===== src/rtl/branch_pkg.sv =====
// Shared definitions for the branch resolution path.
// - BR_XLEN     : default address width of PCs and targets
// - PC_INC      : sequential instruction step used for the not-taken fall-through
// - br_slot_t   : one pipeline tracking slot (ID or EX)
// - BR_SLOT_EMPTY : bubble value loaded on reset and flush
package branch_pkg;

  localparam int BR_XLEN = 32;

  localparam logic [BR_XLEN-1:0] PC_INC = BR_XLEN'(4);

  typedef struct packed {
    logic               valid;
    logic               is_branch;
    logic               pred_taken;
    logic               resolved;     // outcome already reported while the slot was held
    logic [BR_XLEN-1:0] pc;
    logic [BR_XLEN-1:0] pred_target;
  } br_slot_t;

  localparam br_slot_t BR_SLOT_EMPTY = '0;

endpackage


===== src/rtl/branch_stat_counter.sv =====
// Saturating event counter for branch statistics.
// Ports:
//   clk   - clock, all state on rising edge
//   clr   - synchronous clear (active high)
//   inc   - count one event this cycle
//   count - current value; sticks at all-ones instead of wrapping
module branch_stat_counter #(
  parameter int CNT_W = 16
) (
  input  logic             clk,
  input  logic             clr,
  input  logic             inc,
  output logic [CNT_W-1:0] count
);

  logic [CNT_W-1:0] count_reg;

  always_ff @(posedge clk) begin
    if (clr) begin
      count_reg <= '0;
    end else if (inc && (count_reg != '1)) begin
      count_reg <= count_reg + CNT_W'(1);
    end
  end

  assign count = count_reg;

endmodule


===== src/rtl/branch_resolve_unit.sv =====
// Branch resolution unit: tracks each fetched prediction through ID and EX,
// compares it with the outcome computed in EX, and drives predictor update,
// pipeline flush and fetch redirect. Keeps saturating branch / mispredict counts.
// Ports:
//   clk, rst              - clock and synchronous active-high reset
//   if_valid/if_is_branch/if_predict_taken/if_pc/if_pred_target - IF stage instruction + prediction
//   stall                 - hold IF/ID/EX (flush overrides)
//   ex_resolve_valid/ex_taken/ex_target - actual outcome from EX
//   pred_update_en/pred_update_taken    - predictor training (same cycle as resolve)
//   flush/redirect_pc     - kill IF/ID and restart fetch (redirect_pc is 0 when no flush)
//   branch_cnt/mispredict_cnt           - statistics, updated the cycle after resolve
module branch_resolve_unit
  import branch_pkg::*;
#(
  parameter int XLEN  = BR_XLEN,   // must match BR_XLEN, the slot field width
  parameter int CNT_W = 16
) (
  input  logic             clk,
  input  logic             rst,
  input  logic             if_valid,
  input  logic             if_is_branch,
  input  logic             if_predict_taken,
  input  logic [XLEN-1:0]  if_pc,
  input  logic [XLEN-1:0]  if_pred_target,
  input  logic             stall,
  input  logic             ex_resolve_valid,
  input  logic             ex_taken,
  input  logic [XLEN-1:0]  ex_target,
  output logic             pred_update_en,
  output logic             pred_update_taken,
  output logic             flush,
  output logic [XLEN-1:0]  redirect_pc,
  output logic [CNT_W-1:0] branch_cnt,
  output logic [CNT_W-1:0] mispredict_cnt
);

  br_slot_t id_reg, id_next;
  br_slot_t ex_reg, ex_next;
  logic     resolve;
  logic     mispredict;

  // Resolution compare. rst gates everything so no outcome leaks out while
  // reset is asserted, even if EX still holds a live branch.
  always_comb begin
    resolve    = ~rst & ex_reg.valid & ex_reg.is_branch & ~ex_reg.resolved
                 & ex_resolve_valid;
    // Target only matters when the branch was actually taken.
    mispredict = resolve & ((ex_reg.pred_taken != ex_taken)
                 | (ex_taken & (ex_reg.pred_target != ex_target)));
  end

  assign pred_update_en    = resolve;
  assign pred_update_taken = resolve & ex_taken;
  assign flush             = mispredict;
  // Fall-through wraps naturally at the top of the address space.
  assign redirect_pc       = mispredict ? (ex_taken ? ex_target : ex_reg.pc + PC_INC)
                                        : '0;

  // Slot advance: flush beats stall; a held slot remembers that it resolved.
  always_comb begin
    id_next = id_reg;
    ex_next = ex_reg;
    if (mispredict) begin
      id_next = BR_SLOT_EMPTY;
      ex_next = BR_SLOT_EMPTY;
    end else if (!stall) begin
      id_next.valid       = if_valid;
      id_next.is_branch   = if_is_branch;
      id_next.pred_taken  = if_predict_taken;
      id_next.resolved    = 1'b0;
      id_next.pc          = if_pc;
      id_next.pred_target = if_pred_target;
      ex_next             = id_reg;
    end else if (resolve) begin
      ex_next.resolved = 1'b1;
    end
  end

  always_ff @(posedge clk) begin
    if (rst) begin
      id_reg <= BR_SLOT_EMPTY;
      ex_reg <= BR_SLOT_EMPTY;
    end else begin
      id_reg <= id_next;
      ex_reg <= ex_next;
    end
  end

  branch_stat_counter #(.CNT_W(CNT_W)) u_branch_cnt (
    .clk   (clk),
    .clr   (rst),
    .inc   (resolve),
    .count (branch_cnt)
  );

  branch_stat_counter #(.CNT_W(CNT_W)) u_mispredict_cnt (
    .clk   (clk),
    .clr   (rst),
    .inc   (mispredict),
    .count (mispredict_cnt)
  );

endmodule


===== config.mk =====
export PLATFORM = ihp-sg13g2
export DESIGN_NAME = branch_resolve_unit
export DESIGN_NICKNAME = d
export VERILOG_FILES = /design/src/rtl/branch_pkg.sv /design/src/rtl/branch_stat_counter.sv /design/src/rtl/branch_resolve_unit.sv
export SDC_FILE = /design/constraint.sdc
export NUM_CORES = 1
export LEC_CHECK = 0
export BUFFER_PORTS_ARGS = -buffer_cell sg13g2_buf_2
export CORE_MARGIN = 30
export CORE_UTILIZATION = 58
export DETAILED_ROUTE_END_ITERATION = 6
export MAX_ROUTING_LAYER = Metal4
export PLACE_DENSITY = 0.88
export SLEW_MARGIN = 30
export SYNTH_ARGS = -nofsm -noshare
export SYNTH_HDL_FRONTEND = slang
export SYNTH_HIERARCHICAL = 1
export SYNTH_SLANG_ARGS = --single-unit

===== constraint.sdc =====
create_clock -name clk -period 2.6 [get_ports clk]
set_clock_uncertainty 0.1 [all_clocks]
set_input_delay 0.52 -clock clk [delete_from_list [all_inputs] [get_ports clk]]
set_output_delay 0.52 -clock clk [all_outputs]
set_load 0.05 [all_outputs]

Word-level counts from Yosys, hierarchy flattened
Cells that the tools add are included.
{"block": "word_totals", "register_bits": 167, "out_inout_bits": 67, "elab_cells": 38}
{"block": "op_classes", "bitwise": 10, "addsub": 3, "mux": 4, "n_eq_ne": 5, "reduce_logical": 3}
{"op": "two-way mux 32 bit", "count": 2}
{"op": "adder 16 x 1 -> 16 bit (second input constant)", "count": 2}
{"op": "adder 32 x 3 -> 32 bit (second input constant)", "count": 1}
{"op": "inequality test 16 bit (second input constant)", "count": 2}
{"op": "inequality test 32 bit", "count": 1}
{"op": "bitwise AND 1 bit", "count": 7}
{"op": "logical AND 1 bit", "count": 2}
{"op": "two-way mux 1 bit", "count": 2}
{"op": "inequality test 2 x 1 -> 1 bit (second input constant)", "count": 1}
{"op": "inverter 1 bit", "count": 2}
{"op": "OR reduction 2 bit", "count": 1}
{"op": "inequality test 1 bit", "count": 1}
{"op": "bitwise OR 1 bit", "count": 1}

Depth between registers and ports, before layout
Gate-level depths: netlist of the first run.
{"block": "depth", "word_depth": 7, "depth_mapped": 12, "ltp_nobuf": 9}

Hierarchy
Netlist of the first run, hierarchy kept.
{"mod": "branch_resolve_unit", "instances": 1, "seq_area_each_um2": 6613.5, "cells_each": 891, "area_per_inst_um2": 14524.3}
{"mod": "branch_stat_counter", "instances": 2, "seq_area_each_um2": 783.8, "cells_each": 96, "area_per_inst_um2": 1571.3}

Worst setup path after synthesis of the first run
OpenSTA, ideal clock, no wires.
{"block": "synth_timing", "path_type": "input to register", "start": "in rst", "end": "reg u_mispredict_cnt.count_reg[11], in the netlist u_mispredict_cnt/count[11]", "slack_ns": -0.584, "cell_stages": 11, "setup_ns": 0.122, "t_arrival_ns": 2.962, "path_cell_list": "buf_4 -> nor4_1 -> nor2b_1 -> buf_2 -> buf_8 -> buf_8 -> and2_1 -> nand2_1 -> nor3_2 -> and2_1 -> mux2_1"}
{"block": "synth_between", "elab_chain_cells": 7}
{"element": "start: declaration", "line": "branch_resolve_unit.sv:19", "rtl": "input logic rst,"}
{"element": "inverter 1 bit", "line": "branch_resolve_unit.sv:45", "rtl": "resolve = ~rst & ex_reg.valid & ex_reg.is_branch & ~ex_reg.resolved"}
{"element": "bitwise AND 1 bit (3 in series)", "line": "branch_resolve_unit.sv:45"}
{"element": "bitwise AND 1 bit", "line": "branch_resolve_unit.sv:46", "rtl": "& ex_resolve_valid;"}
{"element": "via pred_update_en", "line": "branch_resolve_unit.sv:29", "rtl": "output logic pred_update_en,"}
{"element": "bitwise AND 1 bit", "line": "branch_resolve_unit.sv:48", "rtl": "mispredict = resolve & ((ex_reg.pred_taken != ex_taken)"}
{"element": "via flush", "line": "branch_resolve_unit.sv:31", "rtl": "output logic flush,"}
{"element": "logical AND 1 bit", "line": "branch_stat_counter.sv:21", "rtl": "end else if (inc && (count_reg != '1)) begin"}
{"element": "end signal: assignment", "line": "branch_stat_counter.sv:22", "rtl": "count_reg <= count_reg + CNT_W'(1);"}
{"element": "end: declaration", "line": "branch_stat_counter.sv:16", "rtl": "logic [CNT_W-1:0] count_reg;"}
The timed path passes the listed nets, and every way through them passes these cells.
A chain may end at the register's enable or synchronous reset.

Worst setup path in the final report of the first run
{"block": "layout_timing", "start": "in ex_target[0]", "end": "out flush"}
{"block": "layout_between", "elab_chain_cells": 4}
{"element": "start: declaration", "line": "branch_resolve_unit.sv:28", "rtl": "input logic [XLEN-1:0] ex_target,"}
{"element": "inequality test 32 bit", "line": "branch_resolve_unit.sv:49", "rtl": "| (ex_taken & (ex_reg.pred_target != ex_target)));"}
{"element": "bitwise AND 1 bit", "line": "branch_resolve_unit.sv:49"}
{"element": "bitwise OR 1 bit", "line": "branch_resolve_unit.sv:49"}
{"element": "bitwise AND 1 bit", "line": "branch_resolve_unit.sv:48"}
{"element": "end: declaration", "line": "branch_resolve_unit.sv:31"}
No other way between the ends.

==> flow_metrics.env, run 1 <==
export IMPL_seq_area_frac_synth=0.463
export IMPL_hold_end="id_reg[21]"
export IMPL_drv_fanout=1
export IMPL_clkTransAtPathRegs_ns=0.03
export IMPL_placed_area_sq_mm=0.0204
export IMPL_die_h_microns=235
export IMPL_rr_worst_depth=10
export IMPL_cts_buffer_depth=3
export IMPL_synth_cell_types=33
export IMPL_hold_violations=0
export IMPL_vias=9476
export IMPL_design_area_sq_mm=0.0221
export IMPL_max_freq_ghz=0.399
export IMPL_yosysWarnings=5
export IMPL_wl_per_cell_microns=28.2
export IMPL_synthTopCellsByArea="dfrbpq_1 (46%), a221oi_1 (11%), nand2b_1 (7.7%)"
export IMPL_initial_utilization=0.583
export IMPL_pre_cts_slack_ns=0.142
export IMPL_rows=46
export IMPL_routabilityCongestion=0.718
export IMPL_rr_endpoint="id_reg[35]"
export IMPL_dominantRegCellSynth="dfrbpq_1"
export IMPL_clkSinkCount=167
export IMPL_rsz0062_at_grt="no"
export IMPL_reg2reg_from="ex_reg[4]"
export IMPL_tapCellCount=0
export IMPL_ys_top_cells_by_count="nand2_1 (170), dfrbpq_1 (167), nand2b_1 (150), a221oi_1 (134), buf_1 (64)"
export IMPL_grt_pass1_wl_microns=64400
export IMPL_clkLatencyLatePin_ns=0.38
export IMPL_synth_area_sq_mm=0.0177
export IMPL_min_period_ns=2.50
export IMPL_grt_pass1_vias=9278
export IMPL_largest_reg_flops=68
export IMPL_fin_crit_sh=0.963
export IMPL_crit_path_end_kind="output port"
export IMPL_critPathLaunch="ex_target[0]"
export IMPL_antenna_found_initial=0
export IMPL_ir_worst_vdd_v=0.0139
export IMPL_whs_ns=0.209
export IMPL_root_buffer="buf_8"
export IMPL_hold_path_depth=2
export IMPL_pin_count=171
export IMPL_cp_common_cell="buf_2"
export IMPL_setup_viol=0
export IMPL_drt_iter0_drc=844
export IMPL_syn_to_final_growth_pct=24.9
export IMPL_finalPower_mw=6.66
export IMPL_path_cells="buf_2 -> xnor2_1 -> nand4_1 -> nor4_2 -> nand4_1 -> buf_2 -> buf_1 -> and2_2 -> buf_2"
export IMPL_netlist_area_leader_share=0.463
export IMPL_cts_buffers=49
export IMPL_routed_wl_microns=42800
export IMPL_ys_seq_elements=167
export IMPL_path_class="in2out"
export IMPL_worstMarginPinSlew_ns=0.277
export IMPL_grt_max_degree=17
export IMPL_avgSynthCellArea_sq_um=16.3
export IMPL_ant_nets=0
export IMPL_start_kind="input pin"
export IMPL_synth_top_area_cell="dfrbpq_1"
export IMPL_timing_final_ws_setup_ns=0.0953
export IMPL_grt_usage=0.140
export IMPL_synth_most_common_cell="nand2_1"
export IMPL_critPathArrivalTime_ns=1.88
export IMPL_critPathRequiredTime_ns=1.98
export IMPL_drc=0
export IMPL_tns_ns=0
export IMPL_core_sq_mm=0.0303
export IMPL_min_from="id_reg[21]"
export IMPL_cp_depth=9
export IMPL_post_drt_via_cell_ratio=6.25
export IMPL_dieWidth_microns=235
export IMPL_violations="fanout limit"
export IMPL_drt_pre_antenna_iters=4
export IMPL_fin_nets=1615
export IMPL_powerDensity_mw_per_mm2=302
export IMPL_synthCells=1083
export IMPL_hold_class="reg2reg"
export IMPL_drv_cap=0
export IMPL_dieArea_sq_mm=0.0550
export IMPL_io_buffers=170
export IMPL_htree_levels=5
export IMPL_dp_hpwl_microns=34000
export IMPL_final_layout_size_suffix_gt1_frac=0.164
export IMPL_cts_tree="done"
export IMPL_p_leak_nw=654
export IMPL_crit_fanout=7
export IMPL_r2r_slack_ns=0.46
export IMPL_relSlewSlack=0.890
export IMPL_fillCellCount=1353
export IMPL_grt_ovfl_total=0
export IMPL_critPathTopFamily="simple AND/OR/NAND/NOR gates"
export IMPL_cpPeakStageDelay_ns=0.22
export IMPL_cp_slowest_cell="nand4_1"
export IMPL_n_antenna_cell=0
export IMPL_critical_path_buf_inv_count=4
export IMPL_run_status="finished with violations"
export IMPL_drv_slew=0
[placed cells by master, fill, tap and decap left out, types with 3 or more instances in the layout]
| cell type | count |
|---|---|
| mux2_1 | 11 |
| and3_1 | 23 |
| xnor2_1 | 35 |
| a221oi_1 | 134 |
| nand2b_1 | 150 |
| nor3_2 | 4 |
| buf_4 | 6 |
| or4_1 | 3 |
| xor2_1 | 12 |
| nor4_1 | 12 |
| buf_1 | 140 |
| nor3_1 | 9 |
| and4_1 | 21 |
| nand2_1 | 170 |
| buf_8 | 35 |
| a21o_1 | 3 |
| and2_1 | 9 |
| nand4_1 | 24 |
| nor4_2 | 5 |
| buf_16 | 16 |
| or3_1 | 7 |
| nor2b_1 | 10 |
| nor2_1 | 16 |
| buf_2 | 175 |
| or2_1 | 5 |
| inv_1 | 29 |
| nand3b_1 | 5 |
| o21ai_1 | 46 |
| dfrbpq_1 | 165 |
| nand3_1 | 36 |
| tiehi | 167 |
| a21oi_1 | 26 |
[kinds of logic (layout without fill, tap and decap cells)]
group	after synthesis	count (layout)	synth area share
compound gates	209	209	0.149
xor+xnor	47	47	0.0386
buf+inv	132	401	0.0686
flops	167	167	0.463
mux	11	11	0.0113
other cells	3	167	0.00123
simple gates	514	514	0.268
[per-layer routing]
layer	global-route usage	vias up	wire [microns]
Metal5	-	-	0
Metal1	-	4709	-
Metal4	0.0167	0	3490
Metal3	0.147	432	17800
Metal2	0.253	4335	21500
[report_power, final]
group	switching (mW)	internal, mW
Sequential	0.0419	3.58
Combinational	0.195	0.155
Clock	0.852	1.83
Total	1.09	5.57
[area by class of cell]
cell class | count | area [sq um] | area share
clock buffers | 49 | 1500 | 0.0681
multi-input cells | 781 | 8280 | 0.375
clock inverters | 7 | 38.1 | 0.00173
flip-flops and latches | 167 | 8180 | 0.371
tie cells | 167 | 1210 | 0.0549
inverters | 22 | 120 | 0.00543
repair buffers | 323 | 2740 | 0.124
[worst max-delay path by stage]
| stage | slack (ns) | to |
|---|---|---|
| after floorplan | 0.02 | u_mispredict_cnt/count[6] |
| after global placement | 0.22 | flush |
| after detailed placement | 0.14 | flush |
| after CTS | 0.08 | redirect_pc[23] |
| after global routing | 0.004 | redirect_pc[31] |
| final | 0.1 | flush |
[metrics by stage]
stage,std cells,util
finish,1516,0.729
global route,1516,0.729
CTS,1515,0.727
detailed placement,1454,0.674
global placement,1454,0.674
floorplan,1247,-
[worst min-delay path: stages (launching register included)]
cell	delay, ns
dfrbpq_1	0.18
nand2_1	0.04
a221oi_1	0.05
[what timing repair did]
item,CTS,global route
gates resized for setup,0,6
setup buffers,5,1
hold buffers,0,0
setup endpoints to repair,7,12
pin swaps,2,5
gates cloned,0,0
(Power assumes the default switching activity.)
==> run 2: changes to the inputs <==
Clock period 2.6 ns to 2.4 ns, I/O delays scaled along.
==> flow_metrics.env, run 2 (synthesis results as in run 1) <==
export IMPL_final_layout_size_suffix_gt1_frac=0.180
export IMPL_grt_pass1_wl_microns=65700
export IMPL_start_kind="flip-flop"
export IMPL_root_buffer="buf_8"
export IMPL_clkTransAtPathRegs_ns=0.03
export IMPL_critPathRequiredTime_ns=1.82
export IMPL_placed_area_sq_mm=0.0204
export IMPL_whs_ns=0.197
export IMPL_stdcell_count=1538
export IMPL_p_seq_frac=0.543
export IMPL_wl_per_cell_microns=28.9
export IMPL_drv_cap=0
export IMPL_ant_nets=0
export IMPL_pwr_share_clk=0.403
export IMPL_max_freq_ghz=0.426
export IMPL_tapCellCount=0
export IMPL_grt_usage=0.144
export IMPL_mostFrequentLayoutCell="nand2_1"
export IMPL_routabilityCongestion=0.733
export IMPL_p_sw_mw=1.19
export IMPL_fin_util=0.740
export IMPL_largest_reg_flops=68
export IMPL_cp_slowest_cell="nor4_1"
export IMPL_cpPeakStageDelay_ns=0.26
export IMPL_post_drt_via_cell_ratio=6.29
export IMPL_dieWidth_microns=235
export IMPL_rsz0062_at_grt="yes"
export IMPL_routed_wl_microns=44400
export IMPL_crit_path_end_kind="output port"
export IMPL_p_int_mw=6.03
export IMPL_htree_levels=5
export IMPL_drc=0
export IMPL_grt_pass1_vias=9305
export IMPL_core_sq_mm=0.0303
export IMPL_ir_worst_vdd_v=0.00764
export IMPL_io_buffers=170
export IMPL_grt_ovfl_total=0
export IMPL_min_period_ns=2.35
export IMPL_clkSinkCount=167
export IMPL_hold_violations=0
export IMPL_cts_buffers=49
export IMPL_combPwrFrac=0.054
export IMPL_worstMarginPinSlew_ns=0.291
export IMPL_vias=9677
export IMPL_hold_class="in2reg"
export IMPL_most_common_layout_cells="nand2_1 (169), tiehi (167), buf_2 (167)"
export IMPL_finalPower_mw=7.23
export IMPL_drt_pre_antenna_iters=5
export IMPL_grt_max_degree=17
export IMPL_timing_final_ws_setup_ns=0.0544
export IMPL_path_cells="nand4_1 -> buf_2 -> buf_2 -> nor4_1 -> xnor2_1 -> o21ai_1 -> and3_1 -> buf_2"
export IMPL_design_area_sq_mm=0.0224
export IMPL_cts_tree="done"
export IMPL_syn_to_final_growth_pct=27.0
export IMPL_fin_crit_sh=0.977
export IMPL_fin_nets=1637
export IMPL_pre_cts_slack_ns=-0.0338
export IMPL_rows=46
export IMPL_tns_ns=0
export IMPL_setup_viol=0
export IMPL_path_class="reg2out"
export IMPL_critPathArrivalTime_ns=1.77
export IMPL_violations="fanout limit"
export IMPL_powerDensity_mw_per_mm2=322
export IMPL_die_h_microns=235
export IMPL_cts_buffer_depth=3
export IMPL_p_leak_nw=638
export IMPL_critical_path_buf_inv_count=3
export IMPL_drv_slew=0
export IMPL_pin_count=171
export IMPL_n_antenna_cell=0
export IMPL_initial_utilization=0.583
export IMPL_crit_fanout=6
export IMPL_cp_common_cell="buf_2"
export IMPL_dp_hpwl_microns=35000
export IMPL_run_status="finished with violations"
export IMPL_relSlewSlack=0.884
export IMPL_drt_iter0_drc=780
export IMPL_drv_fanout=1
export IMPL_dieArea_sq_mm=0.0550
export IMPL_cts_hold_buffers=0
export IMPL_antenna_found_initial=0
export IMPL_clkLatencyLatePin_ns=0.38
export IMPL_critPathTopFamily="simple AND/OR/NAND/NOR gates"
export IMPL_dpl_cell_count=1457
export IMPL_p_sw_frac=0.165
[run 2: per-layer routing]
metal   global-route usage  wire length, microns  vias up  part of all wire
Metal4             0.00746                  3780        0             0.085
Metal2               0.270                 22400     4412              0.50
Metal3               0.152                 18200      493              0.41
Metal1                   -                     -     4772                 -
Metal5                   -                     0        -                 0
[run 2: layout make-up]
cell class,instances,area [sq um]
multi-input cells,781,8320
flip-flops and latches,167,8210
fillers,1312,7870
repair buffers,345,3030
clock buffers,49,1500
tie cells,167,1210
inverters,22,122
clock inverters,7,38.1
[run 2: power groups by stage]
stage / combinational, mW / clock (mW) / sequential [mW]
5_1_grt: 0.425 / 3.06 / 3.93
6_report: 0.387 / 2.91 / 3.93
3_3_place_gp: 0.361 / 0 / 3.95
3_5_place_dp: 0.369 / 0 / 3.95
4_1_cts: 0.372 / 2.93 / 3.92
2_1_floorplan: 0.236 / 0 / 3.93
[run 2: worst reg2reg max path: stages (launching register included)]
cell      delay (ns)
dfrbpq_1        0.22
xnor2_1         0.11
nand4_1         0.21
nor3_2          0.13
nand4_1         0.12
buf_2           0.12
buf_1           0.10
buf_1           0.15
buf_1           0.15
buf_1           0.16
buf_1           0.16
a221oi_1        0.18
[run 2: worst paths after layout]
path                          end  slack, ns  cells past startpoint              start
setup / recovery  redirect_pc[15]       0.05                      8         ex_reg[35]
hold / removal          id_reg[6]       0.20                      3  if_pred_target[6]
setup reg to reg        id_reg[3]       0.34                     11         ex_reg[13]
hold reg to reg        id_reg[38]       0.21                      2         id_reg[38]
[run 2: what timing repair did]
action                     4_1_cts  5_1_grt
gates resized for setup          8       52
pin swaps                        9       27
setup endpoints to repair       28       33
setup buffers                    9       16
